This design was run with a modified .lib file in place of the original IHP SG13G2 PDK's. Gate delays, capacitances and power were changed (see the excerpt below), so these are not the results of the original IHP SG13G2. The PDK's .lef, .gds and wire RC files are unchanged.

## config.mk

```make
export PLATFORM = ihp-sg13g2
export DESIGN_NAME = vid_frame_meter
export DESIGN_NICKNAME = d
export VERILOG_FILES = /design/src/rtl/vid_meter_pkg.sv /design/src/rtl/vid_edge_det.sv /design/src/rtl/vid_frame_meter.sv
export SDC_FILE = /design/constraint.sdc
export NUM_CORES = 1
export LEC_CHECK = 0
export BUFFER_PORTS_ARGS = -buffer_cell sg13g2_buf_2
export CAP_MARGIN = 20
export CORE_UTILIZATION = 60
export DETAILED_ROUTE_END_ITERATION = 10
export LIB_FILES = /design/modified/sg13g2_stdcell_typ_1p20V_25C.lib
export PLACE_DENSITY = 0.84
export SYNTH_ARGS = -nofsm -noshare
export SYNTH_HDL_FRONTEND = slang
export SYNTH_SLANG_ARGS = --single-unit
```

## constraint.sdc

```tcl
create_clock -name clk -period 7.8 [get_ports clk]
set_clock_uncertainty 0.2 [all_clocks]
set_input_delay 1.56 -clock clk [delete_from_list [all_inputs] [get_ports clk]]
set_output_delay 1.56 -clock clk [all_outputs]
set_load 0.01 [all_outputs]
```

## src/rtl/vid_meter_pkg.sv

```systemverilog
// Shared types and constants for the video frame meter.
package vid_meter_pkg;

    localparam int CHK_W = 16;

    typedef enum logic [1:0] {
        SEARCH  = 2'd0,
        MEASURE = 2'd1,
        LOCKED  = 2'd2
    } state_e;

endpackage

```

## src/rtl/vid_edge_det.sv

```systemverilog
// Rising-edge detector: registers the pin once and compares it against a
// one-cycle-delayed copy. The pulse is high in the cycle after the pin rises.
module vid_edge_det (
    input  logic clk,
    input  logic rst_n,
    input  logic d_i,
    output logic rise_o
);

    logic d_q;
    logic prev_q;

    // Input register plus delayed copy used for the 0->1 compare.
    always_ff @(posedge clk) begin
        if (!rst_n) begin
            d_q    <= 1'b0;
            prev_q <= 1'b0;
        end else begin
            d_q    <= d_i;
            prev_q <= d_q;
        end
    end

    assign rise_o = d_q & ~prev_q;

endmodule

```

## src/rtl/vid_frame_meter.sv

```systemverilog
// Measures line/frame timing and a pixel checksum of an incoming video
// stream, commits the results on every frame edge and flags mismatches
// against expected timing.
module vid_frame_meter
    import vid_meter_pkg::*;
#(
    parameter int PW     = 8,
    parameter int H_BITS = 12,
    parameter int V_BITS = 12
) (
    input  logic                clk,
    input  logic                rst_n,
    input  logic                hs,
    input  logic                vs,
    input  logic                vld,
    input  logic [3*PW-1:0]     rgb,
    input  logic [H_BITS-1:0]   exp_h_total,
    input  logic [H_BITS-1:0]   exp_h_active,
    input  logic [V_BITS-1:0]   exp_v_total,
    input  logic [V_BITS-1:0]   exp_v_active,
    input  logic                clr_err,
    output logic [H_BITS-1:0]   meas_h_total,
    output logic [H_BITS-1:0]   meas_h_active,
    output logic [V_BITS-1:0]   meas_v_total,
    output logic [V_BITS-1:0]   meas_v_active,
    output logic [CHK_W-1:0]    checksum,
    output logic                meas_valid,
    output logic                err_h_total,
    output logic                err_h_active,
    output logic                err_v_total,
    output logic                err_v_active,
    output logic                locked
);

    localparam logic [H_BITS-1:0] H_ZERO = {H_BITS{1'b0}};
    localparam logic [V_BITS-1:0] V_ZERO = {V_BITS{1'b0}};
    localparam logic [H_BITS-1:0] H_ONE  = {{(H_BITS-1){1'b0}}, 1'b1};
    localparam logic [V_BITS-1:0] V_ONE  = {{(V_BITS-1){1'b0}}, 1'b1};
    localparam logic [CHK_W-1:0]  C_ZERO = {CHK_W{1'b0}};

    function automatic logic [H_BITS-1:0] sat_inc_h(input logic [H_BITS-1:0] v);
        return (&v) ? v : v + H_ONE;
    endfunction

    function automatic logic [V_BITS-1:0] sat_inc_v(input logic [V_BITS-1:0] v);
        return (&v) ? v : v + V_ONE;
    endfunction

    logic              line_edge_s;
    logic              frame_edge_s;
    logic              vld_q;
    logic [3*PW-1:0]   rgb_q;
    logic [CHK_W-1:0]  pix_sum_s;

    state_e            state_q,   state_d;
    logic [H_BITS-1:0] hcnt_q,    hcnt_d;     // clocks in current line
    logic [H_BITS-1:0] hact_q,    hact_d;     // vld cycles in current line
    logic [H_BITS-1:0] htot_q,    htot_d;     // last closed line, total
    logic [H_BITS-1:0] hlat_q,    hlat_d;     // last closed line, active
    logic [V_BITS-1:0] vcnt_q,    vcnt_d;     // closed lines in frame
    logic [V_BITS-1:0] vact_q,    vact_d;     // closed active lines in frame
    logic [CHK_W-1:0]  csum_q,    csum_d;

    logic [H_BITS-1:0] m_ht_q,    m_ht_d;
    logic [H_BITS-1:0] m_ha_q,    m_ha_d;
    logic [V_BITS-1:0] m_vt_q,    m_vt_d;
    logic [V_BITS-1:0] m_va_q,    m_va_d;
    logic [CHK_W-1:0]  chk_q,     chk_d;
    logic              mvalid_q,  mvalid_d;
    logic [3:0]        err_q,     err_d;      // {h_total, h_active, v_total, v_active}
    logic              locked_q,  locked_d;

    // Frame values as seen at a frame edge, folding in a coincident line edge.
    logic [H_BITS-1:0] fr_ht_s;
    logic [H_BITS-1:0] fr_ha_s;
    logic [V_BITS-1:0] fr_vt_s;
    logic [V_BITS-1:0] fr_va_s;
    logic [3:0]        mism_s;

    vid_edge_det u_hs_det (
        .clk    (clk),
        .rst_n  (rst_n),
        .d_i    (hs),
        .rise_o (line_edge_s)
    );

    vid_edge_det u_vs_det (
        .clk    (clk),
        .rst_n  (rst_n),
        .d_i    (vs),
        .rise_o (frame_edge_s)
    );

    assign pix_sum_s = CHK_W'(rgb_q[3*PW-1:2*PW]) + CHK_W'(rgb_q[2*PW-1:PW])
                     + CHK_W'(rgb_q[PW-1:0]);

    assign fr_ht_s = line_edge_s ? hcnt_q : htot_q;
    assign fr_ha_s = line_edge_s ? hact_q : hlat_q;
    assign fr_vt_s = line_edge_s ? sat_inc_v(vcnt_q) : vcnt_q;
    assign fr_va_s = (line_edge_s && (hact_q != H_ZERO)) ? sat_inc_v(vact_q) : vact_q;
    assign mism_s  = {fr_ht_s != exp_h_total, fr_ha_s != exp_h_active,
                      fr_vt_s != exp_v_total, fr_va_s != exp_v_active};

    // Next-state logic: counters, commit and state transitions.
    always_comb begin
        state_d  = state_q;
        hcnt_d   = hcnt_q;
        hact_d   = hact_q;
        htot_d   = htot_q;
        hlat_d   = hlat_q;
        vcnt_d   = vcnt_q;
        vact_d   = vact_q;
        csum_d   = csum_q;
        m_ht_d   = m_ht_q;
        m_ha_d   = m_ha_q;
        m_vt_d   = m_vt_q;
        m_va_d   = m_va_q;
        chk_d    = chk_q;
        mvalid_d = 1'b0;
        err_d    = clr_err ? 4'b0000 : err_q;
        case (state_q)
            SEARCH: begin
                if (frame_edge_s) begin
                    state_d = MEASURE;
                    hcnt_d  = H_ONE;
                    hact_d  = vld_q ? H_ONE : H_ZERO;
                    htot_d  = H_ZERO;
                    hlat_d  = H_ZERO;
                    vcnt_d  = V_ZERO;
                    vact_d  = V_ZERO;
                    csum_d  = vld_q ? pix_sum_s : C_ZERO;
                end else begin
                    state_d = SEARCH;
                end
            end
            MEASURE, LOCKED: begin
                if (line_edge_s) begin
                    htot_d = hcnt_q;
                    hlat_d = hact_q;
                    hcnt_d = H_ONE;
                    hact_d = vld_q ? H_ONE : H_ZERO;
                    vcnt_d = fr_vt_s;
                    vact_d = fr_va_s;
                end else begin
                    hcnt_d = sat_inc_h(hcnt_q);
                    hact_d = vld_q ? sat_inc_h(hact_q) : hact_q;
                end
                csum_d = vld_q ? csum_q + pix_sum_s : csum_q;
                if (frame_edge_s) begin
                    m_ht_d   = fr_ht_s;
                    m_ha_d   = fr_ha_s;
                    m_vt_d   = fr_vt_s;
                    m_va_d   = fr_va_s;
                    chk_d    = csum_q;
                    mvalid_d = 1'b1;
                    err_d    = err_d | mism_s;
                    state_d  = (mism_s == 4'b0000) ? LOCKED : MEASURE;
                    vcnt_d   = V_ZERO;
                    vact_d   = V_ZERO;
                    csum_d   = vld_q ? pix_sum_s : C_ZERO;
                end else begin
                    state_d = state_q;
                end
            end
            default: begin
                state_d = SEARCH;
            end
        endcase
        locked_d = (state_d == LOCKED);
    end

    // State, counter, input and output registers with synchronous reset.
    always_ff @(posedge clk) begin
        if (!rst_n) begin
            state_q  <= SEARCH;
            vld_q    <= 1'b0;
            rgb_q    <= {(3*PW){1'b0}};
            hcnt_q   <= H_ZERO;
            hact_q   <= H_ZERO;
            htot_q   <= H_ZERO;
            hlat_q   <= H_ZERO;
            vcnt_q   <= V_ZERO;
            vact_q   <= V_ZERO;
            csum_q   <= C_ZERO;
            m_ht_q   <= H_ZERO;
            m_ha_q   <= H_ZERO;
            m_vt_q   <= V_ZERO;
            m_va_q   <= V_ZERO;
            chk_q    <= C_ZERO;
            mvalid_q <= 1'b0;
            err_q    <= 4'b0000;
            locked_q <= 1'b0;
        end else begin
            state_q  <= state_d;
            vld_q    <= vld;
            rgb_q    <= rgb;
            hcnt_q   <= hcnt_d;
            hact_q   <= hact_d;
            htot_q   <= htot_d;
            hlat_q   <= hlat_d;
            vcnt_q   <= vcnt_d;
            vact_q   <= vact_d;
            csum_q   <= csum_d;
            m_ht_q   <= m_ht_d;
            m_ha_q   <= m_ha_d;
            m_vt_q   <= m_vt_d;
            m_va_q   <= m_va_d;
            chk_q    <= chk_d;
            mvalid_q <= mvalid_d;
            err_q    <= err_d;
            locked_q <= locked_d;
        end
    end

    assign meas_h_total  = m_ht_q;
    assign meas_h_active = m_ha_q;
    assign meas_v_total  = m_vt_q;
    assign meas_v_active = m_va_q;
    assign checksum      = chk_q;
    assign meas_valid    = mvalid_q;
    assign err_h_total   = err_q[3];
    assign err_h_active  = err_q[2];
    assign err_v_total   = err_q[1];
    assign err_v_active  = err_q[0];
    assign locked        = locked_q;

endmodule

```

## ihp-sg13g2_excerpts/config.mk

```make
# Excerpt of ihp-sg13g2/config.mk
# The design's config.mk overrides what is set with ?=.
export DONT_USE_CELLS += \
sg13g2_lgcp_1 \
sg13g2_sighold \
sg13g2_slgcp_1 \
sg13g2_dfrbp_2
export MIN_ROUTING_LAYER    ?= Metal2
export MAX_ROUTING_LAYER    ?= Metal5
```

## ihp-sg13g2_excerpts/tech.lef

```lef
# Excerpt of ihp-sg13g2/lef/sg13g2_tech.lef
LAYER Metal2
  TYPE ROUTING ;
  DIRECTION VERTICAL ;
  PITCH 0.48 ;
  WIDTH 0.20 ;
END Metal2
LAYER Metal3
  TYPE ROUTING ;
  DIRECTION HORIZONTAL ;
  PITCH 0.42 ;
  WIDTH 0.20 ;
END Metal3
LAYER Metal4
  TYPE ROUTING ;
  DIRECTION VERTICAL ;
  PITCH 0.48 ;
  WIDTH 0.20 ;
END Metal4
LAYER Metal5
  TYPE ROUTING ;
  DIRECTION HORIZONTAL ;
  PITCH 0.42 ;
  WIDTH 0.20 ;
END Metal5
# Excerpt of ihp-sg13g2/lef/sg13g2_stdcell.lef
SITE CoreSite
  CLASS CORE ;
  SIZE 0.48 BY 3.78 ;
END CoreSite
```

## ihp-sg13g2_excerpts/setRC.tcl

```tcl
# Excerpt of ihp-sg13g2/setRC.tcl
# kohm/um and pF/um, for estimates until the routed wires are extracted.
set_layer_rc -layer Metal2 -resistance 2.53519E-03 -capacitance 1.69121E-04
set_layer_rc -layer Metal3 -resistance 1.54329E-03 -capacitance 1.82832E-04
set_layer_rc -layer Metal4 -resistance 6.31424E-04 -capacitance 1.66454E-04
set_layer_rc -layer Metal5 -resistance 6.84051E-04 -capacitance 8.57431E-05
set_wire_rc -signal -resistance 2.07259E-03 -capacitance 1.73072E-04
set_wire_rc -clock -resistance 2.48603E-03 -capacitance 1.44812E-04
```

## ihp-sg13g2_excerpts/modified/cells.lib

```liberty
/* modified .lib (not the original values) */
/* Excerpt of the modified library that the flow read. Cells: for some kinds of gate, the type with
   the most instances after synthesis. It also covers part of the worst setup path after synthesis.
   Delay tables are given for some arcs of that path, cut to the rows and columns near its slews and
   loads. Where several tables fit an arc's edges, the slowest sets its delay; tables that set no
   delay on this path are left out. The other tables are samples, cut to their first index points.
   Other cells, attributes and tables are omitted. */
/* /design/modified/sg13g2_stdcell_typ_1p20V_25C.lib (modified) */
library (sg13g2_stdcell_typ_1p20V_25C) {
  delay_model : table_lookup;
  capacitive_load_unit (1,pf);
  leakage_power_unit : "1pW";
  time_unit : "1ns";
  voltage_unit : "1V";
  input_threshold_pct_fall : 50;
  input_threshold_pct_rise : 50;
  nom_voltage : 1.2;
  output_threshold_pct_fall : 50;
  output_threshold_pct_rise : 50;
  slew_lower_threshold_pct_fall : 20;
  slew_lower_threshold_pct_rise : 20;
  slew_upper_threshold_pct_fall : 80;
  slew_upper_threshold_pct_rise : 80;
  power_lut_template (POWER_7x7ds1) {
    variable_1 : input_transition_time;
    variable_2 : total_output_net_capacitance;
  }
  lu_table_template (TIMING_DELAY_7x7ds1) {
    variable_1 : input_net_transition;
    variable_2 : total_output_net_capacitance;
  }
  power_lut_template (passive_POWER_7x1ds1) {
    variable_1 : input_transition_time;
  }
  cell (sg13g2_a21oi_1) {
    area : 9.072;
    cell_leakage_power : 83.5682;
    pin (Y) {
      direction : "output";
      function : "!((A1*A2)+B1)";
      max_capacitance : 0.3;
    }
    pin (A1) {
      direction : "input";
      capacitance : 0.00217002;
      rise_capacitance : 0.00214986;
      fall_capacitance : 0.00219018;
    }
    pin (A2) {
      direction : "input";
      capacitance : 0.00219563;
      rise_capacitance : 0.00222899;
      fall_capacitance : 0.00216228;
    }
    pin (B1) {
      direction : "input";
      capacitance : 0.00207237;
      rise_capacitance : 0.00212314;
      fall_capacitance : 0.00202161;
    }
  }
  cell (sg13g2_a221oi_1) {
    area : 14.5152;
    pin (Y) {
      direction : "output";
      function : "!((A1*A2)+(B1*B2)+C1)";
      max_capacitance : 0.3;
      timing () {
        related_pin : "A2";
        timing_sense : negative_unate;
        timing_type : combinational;
        when : "(A1 * B1 * !B2 * !C1)";
        cell_rise (TIMING_DELAY_7x7ds1) {
          index_1 ("0.0186, 0.0966");
          index_2 ("0.001, 0.0234");
          values ( \
            "0.221821, 0.595182", \
            "0.278421, 0.654132" \
          );
        }
      }
    }
    pin (A1) {
      direction : "input";
      capacitance : 0.00213592;
      rise_capacitance : 0.0021177;
      fall_capacitance : 0.00215413;
    }
    pin (A2) {
      direction : "input";
      capacitance : 0.00216178;
      rise_capacitance : 0.00219655;
      fall_capacitance : 0.00212702;
    }
    pin (B1) {
      direction : "input";
      capacitance : 0.00210566;
      rise_capacitance : 0.00209967;
      fall_capacitance : 0.00211165;
    }
    pin (B2) {
      direction : "input";
      capacitance : 0.00217482;
      rise_capacitance : 0.00222138;
      fall_capacitance : 0.00212828;
    }
    pin (C1) {
      direction : "input";
      capacitance : 0.00205625;
      rise_capacitance : 0.00211203;
      fall_capacitance : 0.00200047;
    }
  }
  cell (sg13g2_and2_1) {
    area : 9.072;
    cell_leakage_power : 89.4465;
    pin (X) {
      direction : "output";
      function : "(A*B)";
      max_capacitance : 0.3;
      timing () {
        related_pin : "A";
        timing_sense : positive_unate;
        timing_type : combinational;
        cell_rise (TIMING_DELAY_7x7ds1) {
          index_1 ("0.0186, 0.0966");
          index_2 ("0.001, 0.0234, 0.039");
          values ( \
            "0.08022, 0.163449, 0.21633", \
            "0.11917, 0.203576, 0.256365" \
          );
        }
      }
    }
    pin (A) {
      direction : "input";
      capacitance : 0.0020849;
      rise_capacitance : 0.00208638;
      fall_capacitance : 0.00208341;
    }
    pin (B) {
      direction : "input";
      capacitance : 0.00207962;
      rise_capacitance : 0.00212339;
      fall_capacitance : 0.00203585;
    }
  }
  cell (sg13g2_buf_1) {
    area : 7.2576;
    cell_leakage_power : 52.9522;
    pin (X) {
      direction : "output";
      function : "A";
      max_capacitance : 0.3;
      internal_power () {
        related_pin : "A";
        rise_power (POWER_7x7ds1) {
          index_1 ("0.0186, 0.0966, 0.174");
          index_2 ("0.001, 0.0234");
          values ( \
            "0.00525727, 0.00563447", \
            "0.00500761, 0.00531678", \
            "0.00504256, 0.00526936" \
          );
        }
      }
    }
    pin (A) {
      direction : "input";
      capacitance : 0.00160701;
      rise_capacitance : 0.00162784;
      fall_capacitance : 0.00158618;
    }
  }
  cell (sg13g2_buf_16) {
    area : 45.36;
    pin (X) {
      direction : "output";
      function : "A";
      max_capacitance : 4.8;
      timing () {
        related_pin : "A";
        timing_sense : positive_unate;
        timing_type : combinational;
        cell_rise (TIMING_DELAY_7x7ds1) {
          index_1 ("0.0186, 0.0966");
          index_2 ("0.001, 0.3744");
          values ( \
            "0.0716411, 0.166326", \
            "0.119821, 0.216033" \
          );
        }
      }
    }
    pin (A) {
      direction : "input";
      capacitance : 0.0121054;
      rise_capacitance : 0.0123084;
      fall_capacitance : 0.0119024;
    }
  }
  cell (sg13g2_dfrbpq_1) {
    area : 48.9888;
    cell_leakage_power : 290.994;
    pin (Q) {
      direction : "output";
      function : "IQ";
      max_capacitance : 0.3;
      timing () {
        related_pin : "CLK";
        timing_sense : non_unate;
        timing_type : rising_edge;
        cell_rise (TIMING_DELAY_7x7ds1) {
          index_1 ("0.0186, 0.0966");
          index_2 ("0.001, 0.0234");
          values ( \
            "0.196953, 0.279161", \
            "0.244293, 0.327225" \
          );
        }
      }
    }
    pin (CLK) {
      direction : "input";
      capacitance : 0.00193878;
      rise_capacitance : 0.00207854;
      fall_capacitance : 0.00177571;
      internal_power () {
        rise_power (passive_POWER_7x1ds1) {
          index_1 ("0.0186, 0.0966, 0.174");
          values ( \
            "0.0121515, 0.0117266, 0.0117556" \
          );
        }
      }
    }
    pin (D) {
      direction : "input";
      capacitance : 0.000993734;
      rise_capacitance : 0.000986671;
      fall_capacitance : 0.0010008;
    }
    pin (RESET_B) {
      direction : "input";
      capacitance : 0.00356066;
      rise_capacitance : 0.00356761;
      fall_capacitance : 0.00355487;
    }
    ff (IQ,IQN) {
      clear : "RESET_B'";
      clocked_on : "CLK";
      next_state : "D";
    }
  }
  cell (sg13g2_inv_1) {
    area : 5.4432;
    cell_leakage_power : 57.9629;
    pin (Y) {
      direction : "output";
      function : "!(A)";
      max_capacitance : 0.3;
      timing () {
        related_pin : "A";
        timing_sense : negative_unate;
        timing_type : combinational;
        cell_rise (TIMING_DELAY_7x7ds1) {
          index_1 ("0.0186, 0.0966, 0.174");
          index_2 ("0.001, 0.0234, 0.039");
          values ( \
            "0.0281736, 0.116309, 0.175548", \
            "0.0545718, 0.174509, 0.236109", \
            "0.0677592, 0.220611, 0.289395" \
          );
        }
      }
    }
    pin (A) {
      direction : "input";
      capacitance : 0.00289612;
      rise_capacitance : 0.00294839;
      fall_capacitance : 0.00284387;
    }
  }
  cell (sg13g2_mux2_1) {
    area : 18.144;
    cell_leakage_power : 113.316;
    pin (X) {
      direction : "output";
      function : "(!S*A0)+(S*A1)";
      max_capacitance : 0.3;
      timing () {
        related_pin : "A0";
        timing_sense : positive_unate;
        timing_type : combinational;
        cell_rise (TIMING_DELAY_7x7ds1) {
          index_1 ("0.0186, 0.0966, 0.174");
          index_2 ("0.001, 0.0234");
          values ( \
            "0.0909821, 0.172309", \
            "0.13188, 0.213591", \
            "0.159711, 0.24245" \
          );
        }
      }
    }
    pin (A0) {
      direction : "input";
      capacitance : 0.00189077;
      rise_capacitance : 0.00191965;
      fall_capacitance : 0.00186189;
    }
    pin (A1) {
      direction : "input";
      capacitance : 0.00196153;
      rise_capacitance : 0.00199029;
      fall_capacitance : 0.00193278;
    }
    pin (S) {
      direction : "input";
      capacitance : 0.00343421;
      rise_capacitance : 0.00346568;
      fall_capacitance : 0.00340274;
    }
  }
  cell (sg13g2_nand2_1) {
    area : 7.2576;
    cell_leakage_power : 63.3716;
    pin (Y) {
      direction : "output";
      function : "!(A*B)";
      max_capacitance : 0.3;
      timing () {
        related_pin : "A";
        timing_sense : negative_unate;
        timing_type : combinational;
        cell_rise (TIMING_DELAY_7x7ds1) {
          index_1 ("0.0186, 0.0966");
          index_2 ("0.001, 0.0234");
          values ( \
            "0.0295334, 0.112918", \
            "0.0568173, 0.168367" \
          );
        }
      }
    }
    pin (A) {
      direction : "input";
      capacitance : 0.00285707;
      rise_capacitance : 0.00289836;
      fall_capacitance : 0.00281578;
    }
    pin (B) {
      direction : "input";
      capacitance : 0.00294834;
      rise_capacitance : 0.00306507;
      fall_capacitance : 0.0028316;
    }
  }
  cell (sg13g2_nor2_1) {
    area : 7.2576;
    cell_leakage_power : 55.5587;
    pin (Y) {
      direction : "output";
      function : "!(A+B)";
      max_capacitance : 0.3;
      internal_power () {
        related_pin : "B";
        rise_power (POWER_7x7ds1) {
          index_1 ("0.0186, 0.0966");
          index_2 ("0.001, 0.0234");
          values ( \
            "0.00268379, 0.00318576", \
            "0.00258356, 0.00288144" \
          );
        }
      }
    }
    pin (A) {
      direction : "input";
      capacitance : 0.0031319;
      rise_capacitance : 0.00310255;
      fall_capacitance : 0.00316126;
    }
    pin (B) {
      direction : "input";
      capacitance : 0.00300663;
      rise_capacitance : 0.00308255;
      fall_capacitance : 0.0029307;
    }
  }
  cell (sg13g2_nor3_1) {
    area : 9.072;
    pin (Y) {
      direction : "output";
      function : "!(A+B+C)";
      max_capacitance : 0.3;
      timing () {
        related_pin : "A";
        timing_sense : negative_unate;
        timing_type : combinational;
        cell_fall (TIMING_DELAY_7x7ds1) {
          index_1 ("0.0186, 0.0966");
          index_2 ("0.001, 0.0234");
          values ( \
            "0.0364218, 0.103097", \
            "0.0772975, 0.164632" \
          );
        }
      }
    }
    pin (A) {
      direction : "input";
      capacitance : 0.00310131;
      rise_capacitance : 0.00305923;
      fall_capacitance : 0.00314337;
    }
    pin (B) {
      direction : "input";
      capacitance : 0.00311293;
      rise_capacitance : 0.00310303;
      fall_capacitance : 0.00312284;
    }
    pin (C) {
      direction : "input";
      capacitance : 0.00298572;
      rise_capacitance : 0.00306547;
      fall_capacitance : 0.00290598;
    }
  }
  cell (sg13g2_o21ai_1) {
    area : 9.072;
    cell_leakage_power : 82.316;
    pin (Y) {
      direction : "output";
      function : "!((A1+A2)*B1)";
      max_capacitance : 0.3;
      timing () {
        related_pin : "A2";
        timing_sense : negative_unate;
        timing_type : combinational;
        cell_fall (TIMING_DELAY_7x7ds1) {
          index_1 ("0.0966, 0.174, 0.3294");
          index_2 ("0.001, 0.0234");
          values ( \
            "0.0850892, 0.229488", \
            "0.102369, 0.268807", \
            "0.12281, 0.332124" \
          );
        }
      }
    }
    pin (A1) {
      direction : "input";
      capacitance : 0.00343898;
      rise_capacitance : 0.00353346;
      fall_capacitance : 0.0033445;
    }
    pin (A2) {
      direction : "input";
      capacitance : 0.00340741;
      rise_capacitance : 0.00359809;
      fall_capacitance : 0.00321673;
    }
    pin (B1) {
      direction : "input";
      capacitance : 0.00327382;
      rise_capacitance : 0.00336561;
      fall_capacitance : 0.00318203;
    }
  }
  cell (sg13g2_or4_1) {
    area : 14.5152;
    cell_leakage_power : 106.734;
    pin (X) {
      direction : "output";
      function : "(A+B+C+D)";
      max_capacitance : 0.3;
      timing () {
        related_pin : "B";
        timing_sense : positive_unate;
        timing_type : combinational;
        cell_fall (TIMING_DELAY_7x7ds1) {
          index_1 ("0.0966, 0.174");
          index_2 ("0.001, 0.0234");
          values ( \
            "0.247343, 0.35098", \
            "0.270912, 0.375275" \
          );
        }
      }
    }
    pin (A) {
      direction : "input";
      capacitance : 0.00271724;
      rise_capacitance : 0.00273107;
      fall_capacitance : 0.00270341;
    }
    pin (B) {
      direction : "input";
      capacitance : 0.00262201;
      rise_capacitance : 0.00265886;
      fall_capacitance : 0.00258516;
    }
    pin (C) {
      direction : "input";
      capacitance : 0.00258761;
      rise_capacitance : 0.00264114;
      fall_capacitance : 0.00253409;
    }
    pin (D) {
      direction : "input";
      capacitance : 0.0025014;
      rise_capacitance : 0.0026109;
      fall_capacitance : 0.00239191;
    }
  }
  cell (sg13g2_tiehi) {
    area : 7.2576;
    cell_leakage_power : 49.9368;
    pin (L_HI) {
      direction : "output";
      function : "1";
    }
  }
  cell (sg13g2_xnor2_1) {
    area : 14.5152;
    cell_leakage_power : 103.227;
    pin (Y) {
      direction : "output";
      function : "!(A^B)";
      max_capacitance : 0.3;
      timing () {
        related_pin : "A";
        timing_sense : positive_unate;
        timing_type : combinational;
        when : "B";
        cell_rise (TIMING_DELAY_7x7ds1) {
          index_1 ("0.0186, 0.0966, 0.174");
          index_2 ("0.001, 0.0234, 0.039");
          values ( \
            "0.108658, 0.209945, 0.274401", \
            "0.154826, 0.257581, 0.322354", \
            "0.186406, 0.290817, 0.35584" \
          );
        }
      }
    }
    pin (A) {
      direction : "input";
      capacitance : 0.00393525;
      rise_capacitance : 0.00395849;
      fall_capacitance : 0.00391202;
    }
    pin (B) {
      direction : "input";
      capacitance : 0.00356182;
      rise_capacitance : 0.00357673;
      fall_capacitance : 0.00354691;
    }
  }
}
```

The following results are with the modified .lib, not the original.
[Use of the excerpt's cells after synthesis]
Instances and area
  dfrbpq_1: count 188, area of all instances 9209.9 µm²
  nor2_1: count 179, area of all instances 1299.1 µm²
  buf_1: count 119, area of all instances 863.7 µm²
  nand2_1: count 109, area of all instances 791.1 µm²
  a21oi_1: count 92, area of all instances 834.6 µm²
  o21ai_1: count 70, area of all instances 635.0 µm²
  and2_1: count 61, area of all instances 553.4 µm²
  xnor2_1: count 55, area of all instances 798.3 µm²
  inv_1: count 53, area of all instances 288.5 µm²
  nor3_1: count 49, area of all instances 444.5 µm²
  mux2_1: count 30, area of all instances 544.3 µm²
  a221oi_1: count 20, area of all instances 290.3 µm²
  or4_1: count 6, area of all instances 87.1 µm²
  buf_16: count 1, area of all instances 45.4 µm²
  tiehi: count 1, area of all instances 7.3 µm²
  types not in the excerpt (23): count 282, area of all instances 3405.1 µm²
  total: count 1315, area of all instances 20097.6 µm²

[Cell delays on the worst setup path before layout]
OpenSTA, ideal clock, no wires.
Start of the path
  kind: reg-to-reg
  launch clock arrival: 0.0000 ns
Arcs
  dfrbpq_1: pins CLK->Q, edge in and out rise->rise, input slew 0.0000 ns, fanout 1, load capacitance 0.0123 pF, cell delay 0.2271 ns, arrival at the output 0.2271 ns
  buf_16: pins A->X, edge in and out rise->rise, input slew 0.0763 ns, fanout 9, load capacitance 0.0271 pF, cell delay 0.1140 ns, arrival at the output 0.3410 ns
  xnor2_1: pins A->Y, edge in and out rise->rise, input slew 0.0300 ns, fanout 2, load capacitance 0.0072 pF, cell delay 0.1433 ns, arrival at the output 0.4843 ns
  xnor2_1: pins B->Y, edge in and out rise->rise, input slew 0.1355 ns, fanout 4, load capacitance 0.0122 pF, cell delay 0.2372 ns, arrival at the output 0.7215 ns
  a21oi_1: pins B1->Y, edge in and out rise->fall, input slew 0.2136 ns, fanout 2, load capacitance 0.0055 pF, cell delay 0.1522 ns, arrival at the output 0.8736 ns
  or4_1: pins B->X, edge in and out fall->fall, input slew 0.1328 ns, fanout 1, load capacitance 0.0018 pF, cell delay 0.2622 ns, arrival at the output 1.1358 ns
  buf_2: pins A->X, edge in and out fall->fall, input slew 0.0463 ns, fanout 6, load capacitance 0.0135 pF, cell delay 0.1163 ns, arrival at the output 1.2522 ns
  a221oi_1: pins B2->Y, edge in and out fall->rise, input slew 0.0444 ns, fanout 1, load capacitance 0.0019 pF, cell delay 0.2335 ns, arrival at the output 1.4856 ns
  buf_2: pins A->X, edge in and out rise->rise, input slew 0.1774 ns, fanout 7, load capacitance 0.0170 pF, cell delay 0.1842 ns, arrival at the output 1.6698 ns
  a21oi_1: pins A2->Y, edge in and out rise->fall, input slew 0.0662 ns, fanout 2, load capacitance 0.0048 pF, cell delay 0.1467 ns, arrival at the output 1.8165 ns
  a21oi_1: pins B1->Y, edge in and out fall->rise, input slew 0.1158 ns, fanout 2, load capacitance 0.0050 pF, cell delay 0.1906 ns, arrival at the output 2.0071 ns
  a21o_1: pins A1->X, edge in and out rise->rise, input slew 0.1560 ns, fanout 1, load capacitance 0.0062 pF, cell delay 0.2856 ns, arrival at the output 2.2927 ns
  buf_8: pins A->X, edge in and out rise->rise, input slew 0.0817 ns, fanout 5, load capacitance 0.0149 pF, cell delay 0.1177 ns, arrival at the output 2.4104 ns
  nor3_1: pins A->Y, edge in and out rise->fall, input slew 0.0308 ns, fanout 3, load capacitance 0.0064 pF, cell delay 0.0597 ns, arrival at the output 2.4701 ns
  a221oi_1: pins A2->Y, edge in and out fall->rise, input slew 0.0640 ns, fanout 1, load capacitance 0.0036 pF, cell delay 0.2979 ns, arrival at the output 2.7680 ns
  xnor2_1: pins B->Y, edge in and out rise->rise, input slew 0.2176 ns, fanout 2, load capacitance 0.0057 pF, cell delay 0.2158 ns, arrival at the output 2.9838 ns
  o21ai_1: pins A2->Y, edge in and out rise->fall, input slew 0.1612 ns, fanout 1, load capacitance 0.0021 pF, cell delay 0.1076 ns, arrival at the output 3.0914 ns
  a221oi_1: pins B1->Y, edge in and out fall->rise, input slew 0.0710 ns, fanout 1, load capacitance 0.0010 pF, cell delay 0.2117 ns, arrival at the output 3.3031 ns
End of the path
  arrival: 3.3031 ns
  required time: 7.3980 ns
  setup slack: 4.0949 ns

The following results are with the modified .lib, not the original.
==> metrics.txt <==
# clock sinks 188; Clk Tree Root Cell buf_8; routed wl Metal3 14700 um; Relative slew margins 0.588; Main synth FF type dfrbpq_1; Cell Area, Synth 20100 sq um; CORE AREA 33100 sq um; area of the multi-input gates 9300 sq um; htree depth 5; # DRC 0; Crit Path Category reg -> reg; n_diodes 0; outcome complete, but fails checks; Reg area a little over 9000 sq um; post-route setup slack between 2 and 2.5 ns; WL per Instance 23.5 um; initial drt markers 576; filler cell count 1559; largest net degree at the start of global routing 17; max-fanout violation count 1; Metal4 WL 1500 um; overall via count from detail_route 9620; Layout Area Growth over Synthesis 17.5%; layout cell share with drive strength beyond 1 0.128; Most flops, register rgb_q; Worst Tran Pin Value 1.03 ns; initial antenna violation count 0; post-route setup TNS 0 ns; failing checks fanout limit; flip-flop count of the largest register after layout 24; Die X-Extent 218 um; crit start category register; Worst-Skew Late Latency between 0.4 and 0.5 ns; vias per cell 5.87; Well Taps 0; Port Buffers approximately 150; die area 47500 sq um; Initial DRT Pass Iterations 4; grt ovf 0; post-route ant nets 0; Nets 1716; Hold Crit Class reg -> reg; Max Cap Viol 0; Initial Utilization 0.607; CTS buffer count 49; Max FO, Critical Path 7; global-route wire length before repair a little over 60000 um; P_leak 0.541 uW; final setup fails 0; Tcrit/Tclk final 0.688; DP HPWL 30600 um; CP arrival between 5 and 6 ns; Clock Pin Slew Worst Setup and Hold Paths 0.03 ns; final RePlAce weighted congestion 0.524; I/O pins 148; clock buffer depth 3; unrepaired setup endpoints after global routing no; Post-CTS Hold Buffers 0; post-synthesis sequential area ratio 0.458; CTS tree built; dpl ws approximately 2.6 ns; Worst IR Drop VDD 2.48 mV; fin crit period 5.37 ns; number of global-route vias before repair 9496; drt total wl 38500 um; Mapped Cells 1315; yosys warns 1; final hold viol count 0; Max Slew Vio Count 0; GRT Total Usage 0.108; postcts setup bufs 0; FMAX 0.186 GHz; Metal2 WL 22300 um; Netlist cell types 38; num rows 48; Seq cells post-synth 188; Syn Area/Cell 15.3 sq um; required time of the critical path 7.87 ns; final core occ 0.714; post-cts sizing count 0; Chip Height 218 um; Crit. End Element register; PD cells 103 nW/um^2
-- cells by family after synthesis --
| family | after synthesis | share of synthesized area |
|---|---|---|
| AND/OR/NAND/NOR | 534 | 0.227 |
| XOR/XNOR | 107 | 0.0773 |
| AO/OA/AOI/OAI | 259 | 0.131 |
| buffers and inverters | 195 | 0.0785 |
| flip-flops | 188 | 0.458 |
| multiplexers | 31 | 0.0281 |
| other | 1 | 0.000361 |
-- placed cells by master (no fill, tap or decap), types with 61 or more instances in the layout --
master / count
dfrbpq_1: 188
tiehi: 188
nor2_1: 179
buf_2: 151
nand2_1: 109
a21oi_1: 92
buf_1: 79
o21ai_1: 70
and2_1: 61
a22oi_1: 61
-- final timing paths --
kind | start | end | slack (ns) | depth (start not counted)
setup / recovery | rgb_q[9] | csum_q[12] | 2.43 | 13
hold / removal | u_vs_det.d_q | u_vs_det.prev_q | 0.16 | 1
setup reg to reg | rgb_q[9] | csum_q[12] | 2.43 | 13
hold reg to reg | u_vs_det.d_q | u_vs_det.prev_q | 0.16 | 1
-- per-layer routing --
metal	GRT usage	part of all wire	up-vias
Metal5	0	0.0017	-
Metal4	0.00185	0.039	7
Metal3	0.148	0.38	292
Metal2	0.299	0.58	4295
Metal1	-	-	5026
-- synthesized netlist by cell type (4+ instances only) --
cell type  instances  area (sq um)
dfrbpq_1         188          9210
nor2_1           179          1300
buf_1            119           864
nand2_1          109           791
a21oi_1           92           835
o21ai_1           70           635
a22oi_1           61           662
and2_1            61           553
xnor2_1           55           798
inv_1             53           288
xor2_1            52           755
nor3_1            49           445
mux2_1            30           544
nand3_1           30           272
nor4_1            23           250
a221oi_1          20           290
a21o_1            15           191
nand2b_1          15           136
nand4_1           15           163
nor2b_1           13           118
and3_1            10           127
buf_8             10           236
and4_1             9           131
buf_4              7           102
or4_1              6          87.1
buf_2              4          36.3
or2_1              4          36.3
-- power breakdown --
group / internal (uW) / total [uW] / switching [uW]
logic: 71.9 / 167 / 94.6
registers: 1460 / 1470 / 9.72
clock network: 567 / 802 / 234
-- final cells by class --
type	instances	area share
multi-input cells	931	0.394
inverters	54	0.0125
repair buffers	226	0.0807
clock buffers	53	0.0652
tie cells	188	0.0578
flip-flops and latches	188	0.390
-- critical path: stages, from the launching register on --
cell and delay (ns):
dfrbpq_1 0.25, xnor2_1 0.20, xnor2_1 0.42, a21oi_1 0.35, or4_1 0.38, a221oi_1 0.65
a21oi_1 0.38, a21oi_1 0.29, a21o_1 0.42, nor3_1 0.14, a221oi_1 0.93, nor3_1 0.27
xnor2_1 0.23, nor2_1 0.09
-- through the flow --
stage / hold slack, ns / cell area [sq um] / total power, uW / instances
after detailed placement: 0.147 / 22100 / 1640 / 1587
after global placement: 0.139 / 22100 / 1640 / 1587
after CTS: 0.160 / 23600 / 2440 / 1640
after global routing: 0.174 / 23600 / 2500 / 1640
final: 0.158 / 23600 / 2430 / 1640
after floorplan: 0.125 / 21500 / 1600 / 1502
No activity file was read; power rests on OpenSTA's default activity.
